$ cat src/rtl/gpio_arb_pkg.sv
// gpio_arb_pkg
//   Shared types and constants for the GPIO APB arbiter slice.
//   - arb_state_e : arbiter FSM states (IDLE, SETUP, ACCESS)
//   - APB_ADDR_W / APB_DATA_W / APB_STRB_W : APB bus field widths
package gpio_arb_pkg;

   localparam int APB_ADDR_W = 12;
   localparam int APB_DATA_W = 32;
   localparam int APB_STRB_W = 4;

   typedef enum logic [1:0] {
      IDLE   = 2'd0,
      SETUP  = 2'd1,
      ACCESS = 2'd2
   } arb_state_e;

endpackage

$ cat src/rtl/gpio_rr_arbiter.sv
// gpio_rr_arbiter
//   Combinational round-robin picker. Searches the request vector starting
//   at (last_grant + 1) mod NUM_REQ and wraps around; the first set request
//   found wins.
// Ports:
//   req        in  [NUM_REQ-1:0]  request vector
//   last_grant in  [IDX_W-1:0]    index granted most recently
//   grant      out [NUM_REQ-1:0]  one-hot winner (all zero when no request)
//   grant_idx  out [IDX_W-1:0]    binary index of the winner
module gpio_rr_arbiter #(
   parameter int NUM_REQ = 4,
   localparam int IDX_W  = $clog2(NUM_REQ)
) (
   input  logic [NUM_REQ-1:0] req,
   input  logic [IDX_W-1:0]   last_grant,
   output logic [NUM_REQ-1:0] grant,
   output logic [IDX_W-1:0]   grant_idx
);

   // One extra bit so last_grant + NUM_REQ never overflows before the wrap.
   logic [IDX_W:0]     sum_w    [NUM_REQ];
   logic [IDX_W-1:0]   cand_idx [NUM_REQ];
   logic [NUM_REQ-1:0] cand_hit;

   // Slot gi holds the requester visited at search offset gi+1.
   for (genvar gi = 0; gi < NUM_REQ; gi++) begin : g_cand
      assign sum_w[gi]    = {1'b0, last_grant} + (IDX_W+1)'(gi + 1);
      assign cand_idx[gi] = (sum_w[gi] >= (IDX_W+1)'(NUM_REQ))
                            ? IDX_W'(sum_w[gi] - (IDX_W+1)'(NUM_REQ))
                            : sum_w[gi][IDX_W-1:0];
      assign cand_hit[gi] = req[cand_idx[gi]];
   end

   // Walk from the far end so the nearest hit is the one left standing.
   always_comb begin
      grant_idx = '0;
      for (int k = NUM_REQ - 1; k >= 0; k--) begin
         if (cand_hit[k]) begin
            grant_idx = cand_idx[k];
         end
      end
      grant = '0;
      if (|cand_hit) begin
         grant[grant_idx] = 1'b1;
      end
   end

endmodule

$ cat src/rtl/gpio_apb_arbiter.sv
// gpio_apb_arbiter
//   Arbitrates NUM_REQ requesters onto a single APB master port that feeds
//   gpio_controller. One transfer at a time: IDLE -> SETUP -> ACCESS -> IDLE.
//   Optional build macro GPIO_APB_ARB_TIMEOUT_EN adds an ACCESS-phase
//   watchdog that aborts after TIMEOUT_CYCLES cycles without pready.
// Ports:
//   sys_clk, rst_n                      clock, synchronous active-low reset
//   req_valid / req_ready               per-requester request / accept strobe
//   req_addr/write/wdata/strb           per-requester transfer fields
//   resp_valid, resp_rdata, resp_err    one-hot completion + shared response
//   paddr..pwdata (out), prdata/pready/pslverr (in)   APB master
module gpio_apb_arbiter
   import gpio_arb_pkg::*;
#(
   parameter int NUM_REQ        = 4,
   parameter int TIMEOUT_CYCLES = 16
) (
   input  logic                                 sys_clk,
   input  logic                                 rst_n,
   input  logic [NUM_REQ-1:0]                   req_valid,
   output logic [NUM_REQ-1:0]                   req_ready,
   input  logic [NUM_REQ-1:0][APB_ADDR_W-1:0]   req_addr,
   input  logic [NUM_REQ-1:0]                   req_write,
   input  logic [NUM_REQ-1:0][APB_DATA_W-1:0]   req_wdata,
   input  logic [NUM_REQ-1:0][APB_STRB_W-1:0]   req_strb,
   output logic [NUM_REQ-1:0]                   resp_valid,
   output logic [APB_DATA_W-1:0]                resp_rdata,
   output logic                                 resp_err,
   output logic [APB_ADDR_W-1:0]                paddr,
   output logic                                 pwrite,
   output logic                                 psel,
   output logic                                 penable,
   output logic [APB_STRB_W-1:0]                pstrb,
   output logic [APB_DATA_W-1:0]                pwdata,
   input  logic [APB_DATA_W-1:0]                prdata,
   input  logic                                 pready,
   input  logic                                 pslverr
);

   localparam int IDX_W = $clog2(NUM_REQ);

   if (NUM_REQ < 2 || NUM_REQ > 8) begin : g_bad_num_req
      $error("gpio_apb_arbiter: NUM_REQ must be in 2..8");
   end
   if (TIMEOUT_CYCLES < 1) begin : g_bad_timeout
      $error("gpio_apb_arbiter: TIMEOUT_CYCLES must be at least 1");
   end

   arb_state_e              state_reg;
   logic [IDX_W-1:0]        last_grant_reg;
   logic [IDX_W-1:0]        idx_reg;
   logic [NUM_REQ-1:0]      req_ready_reg;
   logic [NUM_REQ-1:0]      resp_valid_reg;
   logic [APB_DATA_W-1:0]   resp_rdata_reg;
   logic                    resp_err_reg;
   logic [APB_ADDR_W-1:0]   paddr_reg;
   logic                    pwrite_reg;
   logic                    psel_reg;
   logic                    penable_reg;
   logic [APB_STRB_W-1:0]   pstrb_reg;
   logic [APB_DATA_W-1:0]   pwdata_reg;

   logic [NUM_REQ-1:0]      grant_onehot;
   logic [IDX_W-1:0]        grant_idx;
   logic [NUM_REQ-1:0]      idx_onehot;

`ifdef GPIO_APB_ARB_TIMEOUT_EN
   localparam int TO_W = $clog2(TIMEOUT_CYCLES + 1);
   logic [TO_W-1:0]         to_cnt_reg;
`endif

   gpio_rr_arbiter #(
      .NUM_REQ   (NUM_REQ)
   ) u_rr (
      .req        (req_valid),
      .last_grant (last_grant_reg),
      .grant      (grant_onehot),
      .grant_idx  (grant_idx)
   );

   // Completion strobe is rebuilt from the latched index, not from req_valid.
   for (genvar gi = 0; gi < NUM_REQ; gi++) begin : g_idx_onehot
      assign idx_onehot[gi] = (idx_reg == IDX_W'(gi));
   end

   always_ff @(posedge sys_clk) begin
      if (!rst_n) begin
         state_reg      <= IDLE;
         last_grant_reg <= IDX_W'(NUM_REQ - 1);
         idx_reg        <= '0;
         req_ready_reg  <= '0;
         resp_valid_reg <= '0;
         resp_rdata_reg <= '0;
         resp_err_reg   <= 1'b0;
         paddr_reg      <= '0;
         pwrite_reg     <= 1'b0;
         psel_reg       <= 1'b0;
         penable_reg    <= 1'b0;
         pstrb_reg      <= '0;
         pwdata_reg     <= '0;
`ifdef GPIO_APB_ARB_TIMEOUT_EN
         to_cnt_reg     <= '0;
`endif
      end else begin
         // Both strobes are single-cycle pulses.
         req_ready_reg  <= '0;
         resp_valid_reg <= '0;
         case (state_reg)
            IDLE: begin
               if (|req_valid) begin
                  req_ready_reg <= grant_onehot;
                  idx_reg       <= grant_idx;
                  paddr_reg     <= req_addr[grant_idx];
                  pwrite_reg    <= req_write[grant_idx];
                  pwdata_reg    <= req_wdata[grant_idx];
                  // Reads never carry byte strobes on the bus.
                  pstrb_reg     <= req_write[grant_idx] ? req_strb[grant_idx] : '0;
                  psel_reg      <= 1'b1;
                  penable_reg   <= 1'b0;
                  state_reg     <= SETUP;
               end
            end
            SETUP: begin
               penable_reg <= 1'b1;
               state_reg   <= ACCESS;
`ifdef GPIO_APB_ARB_TIMEOUT_EN
               to_cnt_reg  <= '0;
`endif
            end
            ACCESS: begin
               if (pready) begin
                  psel_reg       <= 1'b0;
                  penable_reg    <= 1'b0;
                  resp_valid_reg <= idx_onehot;
                  resp_rdata_reg <= pwrite_reg ? '0 : prdata;
                  resp_err_reg   <= pslverr;
                  last_grant_reg <= idx_reg;
                  state_reg      <= IDLE;
               end
`ifdef GPIO_APB_ARB_TIMEOUT_EN
               // Counter holds the number of ACCESS cycles already spent
               // without pready; this one is the last allowed.
               else if (to_cnt_reg == TO_W'(TIMEOUT_CYCLES - 1)) begin
                  psel_reg       <= 1'b0;
                  penable_reg    <= 1'b0;
                  resp_valid_reg <= idx_onehot;
                  resp_rdata_reg <= '0;
                  resp_err_reg   <= 1'b1;
                  last_grant_reg <= idx_reg;
                  state_reg      <= IDLE;
               end else begin
                  to_cnt_reg <= to_cnt_reg + 1'b1;
               end
`endif
            end
            default: begin
               psel_reg    <= 1'b0;
               penable_reg <= 1'b0;
               state_reg   <= IDLE;
            end
         endcase
      end
   end

   assign req_ready  = req_ready_reg;
   assign resp_valid = resp_valid_reg;
   assign resp_rdata = resp_rdata_reg;
   assign resp_err   = resp_err_reg;
   assign paddr      = paddr_reg;
   assign pwrite     = pwrite_reg;
   assign psel       = psel_reg;
   assign penable    = penable_reg;
   assign pstrb      = pstrb_reg;
   assign pwdata     = pwdata_reg;

endmodule

$ cat config.mk
export PLATFORM = ihp-sg13g2
export DESIGN_NAME = gpio_apb_arbiter
export DESIGN_NICKNAME = d
export VERILOG_FILES = /design/src/rtl/gpio_arb_pkg.sv /design/src/rtl/gpio_rr_arbiter.sv /design/src/rtl/gpio_apb_arbiter.sv
export SDC_FILE = /design/constraint.sdc
export NUM_CORES = 1
export LEC_CHECK = 0
export ABC_CLOCK_PERIOD_IN_PS = 1060
export BUFFER_PORTS_ARGS = -buffer_cell sg13g2_buf_2
export CAP_MARGIN = 10
export CORE_ASPECT_RATIO = 1.25
export CORE_MARGIN = 18
export CORE_UTILIZATION = 42
export DETAILED_ROUTE_END_ITERATION = 10
export PLACE_DENSITY = 0.83
export SLEW_MARGIN = 15
export SYNTH_ARGS = -nofsm -noshare
export SYNTH_HDL_FRONTEND = slang
export SYNTH_SLANG_ARGS = --single-unit
$ cat constraint.sdc
create_clock -name sys_clk -period 1.06 [get_ports sys_clk]
set_clock_uncertainty 0.1 [all_clocks]
set_input_delay 0.159 -clock sys_clk [delete_from_list [all_inputs] [get_ports sys_clk]]
set_output_delay 0.159 -clock sys_clk [all_outputs]
set_load 0.005 [all_outputs]
# == Word-level counts from Yosys, hierarchy flattened ==
# Index checks and enable logic that the tools add are counted.
# totals
out_inout_bits,92
mem_count,0
reg_bits,98
wordCells,86
ramBits,0
latchBits,0
romBits,0
in_bits,236
# op_classes
div,0
mux,36
n_lt_le_gt_ge,10
n_bitwise,1
shifts,0
add_sub_neg,8
n_mul,0
reduce_logical,11
n_eq_ne,7
# ops
op,count
binary-select mux 32 bit (select 2 bit),1
two-way mux 32 bit,2
binary-select mux 12 bit (select 2 bit),1
two-way mux 2 bit,10
"< comparator 2 x 3 -> 1 bit, second input constant",5
">= comparator 3 bit, second input constant",4
two-way mux 12 bit,1
binary-select mux 1 bit (select 2 bit),5
two-way mux 1 bit,9
binary-select mux 4 bit (select 2 bit),1
two-way mux 4 bit,2
OR reduction 4 bit,2
"subtractor 2 x 1 -> 2 bit, second input constant",4
"adder 2 x 2 -> 3 bit, second input constant",2
"== test 2 bit, second input constant",3
one-hot mux 1 bit (3 select lines),2
one-hot mux 2 bit (3 select lines),1
AND reduction 2 bit,3
AND reduction 3 bit,2
"== test 2 x 1 -> 1 bit, second input constant",2
zero test 2 bit,2
"inequality test 2 bit, second input constant",2
AND reduction 4 bit,1
"adder 2 x 1 -> 3 bit, second input constant",1
5 further kinds,5

# == Depth between registers and ports, before layout ==
# logic_depth
word_depth,13
depth_mapped,9
depth_no_buf,6

# == Cells and area by module ==
# A second synthesis with hierarchy kept.
# hier_totals
cells_unflattened,516
area_unflattened_um2,10122.5
# by_module_without_submodules
mod,cells_per_inst,instances,seq_area_each_um2,area_each_um2
gpio_apb_arbiter,485,1,4751.9,9814.1
gpio_rr_arbiter,31,1,0.0,308.4

# == Worst setup path before layout ==
# No wires, ideal clock.
# synth_timing
path_type,reg2reg
start,register last_grant_reg[0]
end,"register paddr_reg[0], in the netlist paddr[0]"
stages_incl_launch_ff,9
t_required_ns,0.836
n_path_buf,2
arrival_time_ns,0.939
setup_ns,0.124
path_slack_ns,-0.103
synth_period_minus_slack_ns,1.163
cell_sequence,dfrbpq_1 -> inv_2 -> a221oi_1 -> o21ai_1 -> buf_4 -> buf_8 -> mux2_1 -> nand2_1 -> a21oi_1
# synth_via
elab_chain_len,11
word_cells_on_any_way,30
classes_between,add/sub (8); order compare (4); mux (18)
# synth_rtl
item,line_no,text
start: declaration,gpio_apb_arbiter.sv:50,logic [IDX_W-1:0] last_grant_reg;
start signal: assignment,gpio_apb_arbiter.sv:89,last_grant_reg <= IDX_W'(NUM_REQ - 1);
start signal: assignment,gpio_apb_arbiter.sv:137,last_grant_reg <= idx_reg;
adder 2 x 3 -> 3 bit,gpio_rr_arbiter.sv:27,"assign sum_w[gi] = {1'b0, last_grant} + (IDX_W+1)'(gi + 1);"
>= comparator 3 bit / subtractor 2 x 1 -> 2 bit (equally long branches),"gpio_rr_arbiter.sv:28, gpio_rr_arbiter.sv:29",
two-way mux 2 bit,gpio_rr_arbiter.sv:29,? IDX_W'(sum_w[gi] - (IDX_W+1)'(NUM_REQ))
binary-select mux 1 bit (select 2 bit),gpio_rr_arbiter.sv:31,assign cand_hit[gi] = req[cand_idx[gi]];
two-way mux 1 bit (implied by the code),gpio_rr_arbiter.sv:31,
two-way mux 2 bit (3 in series),gpio_rr_arbiter.sv:38,if (cand_hit[k]) begin
two-way mux 2 bit *,gpio_rr_arbiter.sv:38,
binary-select mux 12 bit (select 2 bit) *,gpio_apb_arbiter.sv:113,paddr_reg <= req_addr[grant_idx];
two-way mux 12 bit (implied by the code) *,gpio_apb_arbiter.sv:113,
end signal: assignment,gpio_apb_arbiter.sv:113,
end: declaration,gpio_apb_arbiter.sv:56,logic [APB_ADDR_W-1:0] paddr_reg;
# Mark *: on every way between the ends. The rest lies on a longest branch, timed or not. The select of a mux whose other input is x is not followed.
# A chain may end at the register's enable or synchronous reset.

# == Final worst setup path ==
# layout_timing
start,register last_grant_reg[1]
end,"register pwdata_reg[1], in the netlist pwdata[1]"
# layout_via
elab_chain_len,11
word_cells_on_any_way,30
classes_between,add/sub (8); order compare (4); mux (18)
# layout_rtl
item,line_no,text
adder 2 x 3 -> 3 bit,gpio_rr_arbiter.sv:27,
>= comparator 3 bit / subtractor 2 x 1 -> 2 bit (equally long branches),"gpio_rr_arbiter.sv:28, gpio_rr_arbiter.sv:29",
two-way mux 2 bit,gpio_rr_arbiter.sv:29,
binary-select mux 1 bit (select 2 bit),gpio_rr_arbiter.sv:31,
two-way mux 1 bit (implied by the code),gpio_rr_arbiter.sv:31,
two-way mux 2 bit (3 in series),gpio_rr_arbiter.sv:38,
two-way mux 2 bit *,gpio_rr_arbiter.sv:38,
binary-select mux 32 bit (select 2 bit) *,gpio_apb_arbiter.sv:115,pwdata_reg <= req_wdata[grant_idx];
two-way mux 32 bit (implied by the code) *,gpio_apb_arbiter.sv:115,
end signal: assignment,gpio_apb_arbiter.sv:115,
end: declaration,gpio_apb_arbiter.sv:61,logic [APB_DATA_W-1:0] pwdata_reg;
# Marked as above.

==> impl_metrics.tcl <==
set metrics [dict create \
    crit_type "reg2reg" \
    p_leak_uw 0.5258 \
    grt_first_pass_wirelength_mm 52.35 \
    worstHoldPathType "in2reg" \
    totalWireLength_mm 37.09 \
    synth-simple-area-share_pct 9.787 \
    slowest_delay_ps 240 \
    yosysWarnings 1 \
    clkPwrFrac_pct 30.6 \
    io_pins 328 \
    ys_seq_elements 97 \
    antenna_found_initial 0 \
    worstPathRequired_ps 1120 \
    cts_buffers 17 \
    drive_gt1_share_pct 39.90 \
    drtAntennaViolNets 0 \
    syn_area_per_cell_um2 17.54 \
    cp_num_buf_inv 3 \
    synth_area_mm2 0.009400 \
    cp.arrival_ps 1440 \
    numPortBuffers 327 \
    rsz0062_at_grt "true" \
    finalSetupViolCount 79 \
    cts_htree_levels 4 \
    clk_pin_slew_ps 30 \
    min_delay_path_depth 3 \
    synthMuxAreaShare_pct 8.494 \
    run_status "complete, but fails checks" \
    crit_path_top_delay_cell "a221oi_1" \
    cts_root_buf "buf_8" \
    insertion_delay_ps 290 \
    fmax_mhz 727.3 \
    hold_viol_final 0 \
    synthXorXnorAreaFrac_pct 0 \
    switching_share_pct 20.54 \
    relSlewSlack_pct 90.90 \
    die-area_mm2 0.03452 \
    power_density_mw_per_mm2 668.4 \
    grt_pass1_vias 6635 \
    vias_per_cell 5.827 \
    drc 0 \
    drv_slew 0 \
    gp_congestion 0.6591 \
    ff2ff_path_depth 8 \
    fillerInstances 827 \
    drv_fanout 1 \
    switchingPower_uw 2326 \
    cts.sinks 97 \
    pre_cts_ws_ps -316.9 \
    cts_tree "done" \
    tns_ps -13020 \
    core_mm2 0.02219 \
    wl_per_cell_um 31.90 \
    finish.utilization_pct 76.32 \
    p_comb_share_pct 21.0 \
    fp.dieW_um 169.8 \
    syn_to_final_growth_pct 80.20 \
    worst_setup_path_end_kind "flip-flop" \
    critPathTopFamily "compound AO/OA/AOI/OAI gates" \
    setup_ws_ps -314.9 \
    hpwl_mm 25.16 \
    violations "max-fanout violations, negative setup slack" \
    period_share_pct 129.7 \
    gr-total-overflow 0 \
    max_cap_viol_count 0 \
    synth_comb_area_leader "compound AO/OA/AOI/OAI gates" \
    crit_cells 8 \
    max-vdd-ir-drop_uv 13990 \
    seqPwrFrac_pct 48.4 \
    clockBufferDepth 2 \
    first_pass_iters 4 \
    syn_inst 536 \
    hold_ws_ps 12.75 \
    initial_core_util_pct 42.36 \
    grtUsageTotal_pct 13.77 \
    final_nets 1386 \
    vias 6777 \
    die_y_um 203.3 \
    tightest_slew_ps 228.1 \
    synth_seq_area_share_pct 50.56 \
    fin_crit_ps 1375 \
    critPathMaxFanout 8 \
    drtIter0Drc 542 \
    power.internal_uw 8996 \
    critPathLaunchType "flip-flop" \
    num_rows 44 \
    taps 0 \
    synth_compound_area_share_pct 22.34 \
    ys_types 31 \
    path_cells "buf_1 -> nor2_1 -> a221oi_1 -> nor2b_2 -> buf_8 -> buf_8 -> a221oi_1 -> a21oi_2" \
    diodes 0 \
    power_uw 11320 \
    grt_max_degree 17 \
]
[routing by layer]
| layer | wire (um) | track usage [%] | vias up | share of wire, % |
|---|---|---|---|---|
| Metal5 | 59 | 0 | - | 0.16 |
| Metal4 | 3002 | 1.375 | 10 | 8.1 |
| Metal3 | 15450 | 20.23 | 424 | 42 |
| Metal2 | 18590 | 35.20 | 3173 | 50 |
| Metal1 | - | - | 3170 | - |
[kinds of logic (layout without fill, tap and decap cells)]
| family | after synthesis | in the layout |
|---|---|---|
| buffers and inverters | 91 | 622 |
| flip-flops | 97 | 97 |
| AO/OA/AOI/OAI | 194 | 194 |
| AND/OR/NAND/NOR | 109 | 109 |
| other | 1 | 97 |
| multiplexers | 44 | 44 |
[synth_stat cells, drive strengths merged]
library cell   n  area [um^2]
dfrbpq        97         4752
nand2         64        464.5
o21ai         55        499.0
a21oi         50        453.6
buf           49        589.7
a221oi        48        696.7
mux2          44        798.3
inv           42        232.2
a22oi         39        423.1
nor2          12        94.35
and3           6        76.20
nand3          6        54.43
nor3           6        68.95
nor2b          5        45.36
and2           3        27.22
nand2b         3        32.66
a21o           2        27.22
nand3b         1        12.70
nor4           1        21.77
or2            1        9.072
or3            1        12.70
tiehi          1        7.258
[what timing repair did]
action,CTS,global route
pin swaps,37,50
gates resized for setup,35,43
setup buffers,11,13
endpoints found under the setup margin,84,86
hold buffers,80,0
hold endpoints to repair,58,0
[final timing paths]
check | slack [ps] | startpoint | end
max reg2reg | -310 | last_grant_reg[1]$_SDFFE_PN1P_ | pwdata[1]$_SDFFE_PN0P_
min | 10 | req_wdata[92] | pwdata[28]$_SDFFE_PN0P_
min reg2reg | 200 | pstrb[3]$_SDFFE_PN0P_ | pstrb[3]$_SDFFE_PN0P_
max | -310 | last_grant_reg[1]$_SDFFE_PN1P_ | pwdata[1]$_SDFFE_PN0P_
[tightest hold or removal path: stages]
cell and delay (ps):
buf_2 60, a221oi_1 70, a21oi_1 60
[area by class of cell]
type                    count  area, um^2  share of cell area (%)
clock buffers              17       749.3                   4.424
clock inverters            15       81.65                  0.4820
inverters                  42       241.3                   1.425
multi-input cells         347        3901                   23.03
flip-flops and latches     97        4759                   28.10
tie cells                  97       704.0                   4.156
repair buffers            548        6503                   38.39
[power by group through the flow]
stage	Combinational (uW)	Sequential (uW)	Clock, uW
after floorplan	840	5500	0
after global placement	1840	5500	0
after detailed placement	1870	5510	0
after CTS	2170	5470	3510
after global routing	2530	5500	3660
final	2380	5480	3460
[per-stage QoR]
| stage | instances | cell area (um^2) |
|---|---|---|
| floorplan | 632 | 10160 |
| global placement | 1027 | 14000 |
| detailed placement | 1027 | 14000 |
| CTS | 1150 | 16510 |
| global route | 1163 | 16940 |
| finish | 1163 | 16940 |
[layout by cell type, fill, tap and decap left out, types with 2 or more instances in the layout]
cell,n
nor2_1,10
buf_4,13
a221oi_1,48
mux2_1,44
nor3_1,4
tiehi,97
nand3_1,6
inv_4,2
buf_8,46
dlygate4sd3_1,80
nor2_2,2
dfrbpq_2,4
and2_1,3
a22oi_1,39
inv_1,54
nand2b_1,2
a21oi_1,44
buf_2,346
nor2b_1,2
a21o_2,2
nand2_1,54
nor2b_2,3
dfrbpq_1,93
o21ai_1,55
and3_1,6
a21oi_2,6
buf_16,25
buf_1,55
nand2_2,10
nor3_2,2
Power figures use the tool's default switching activity.
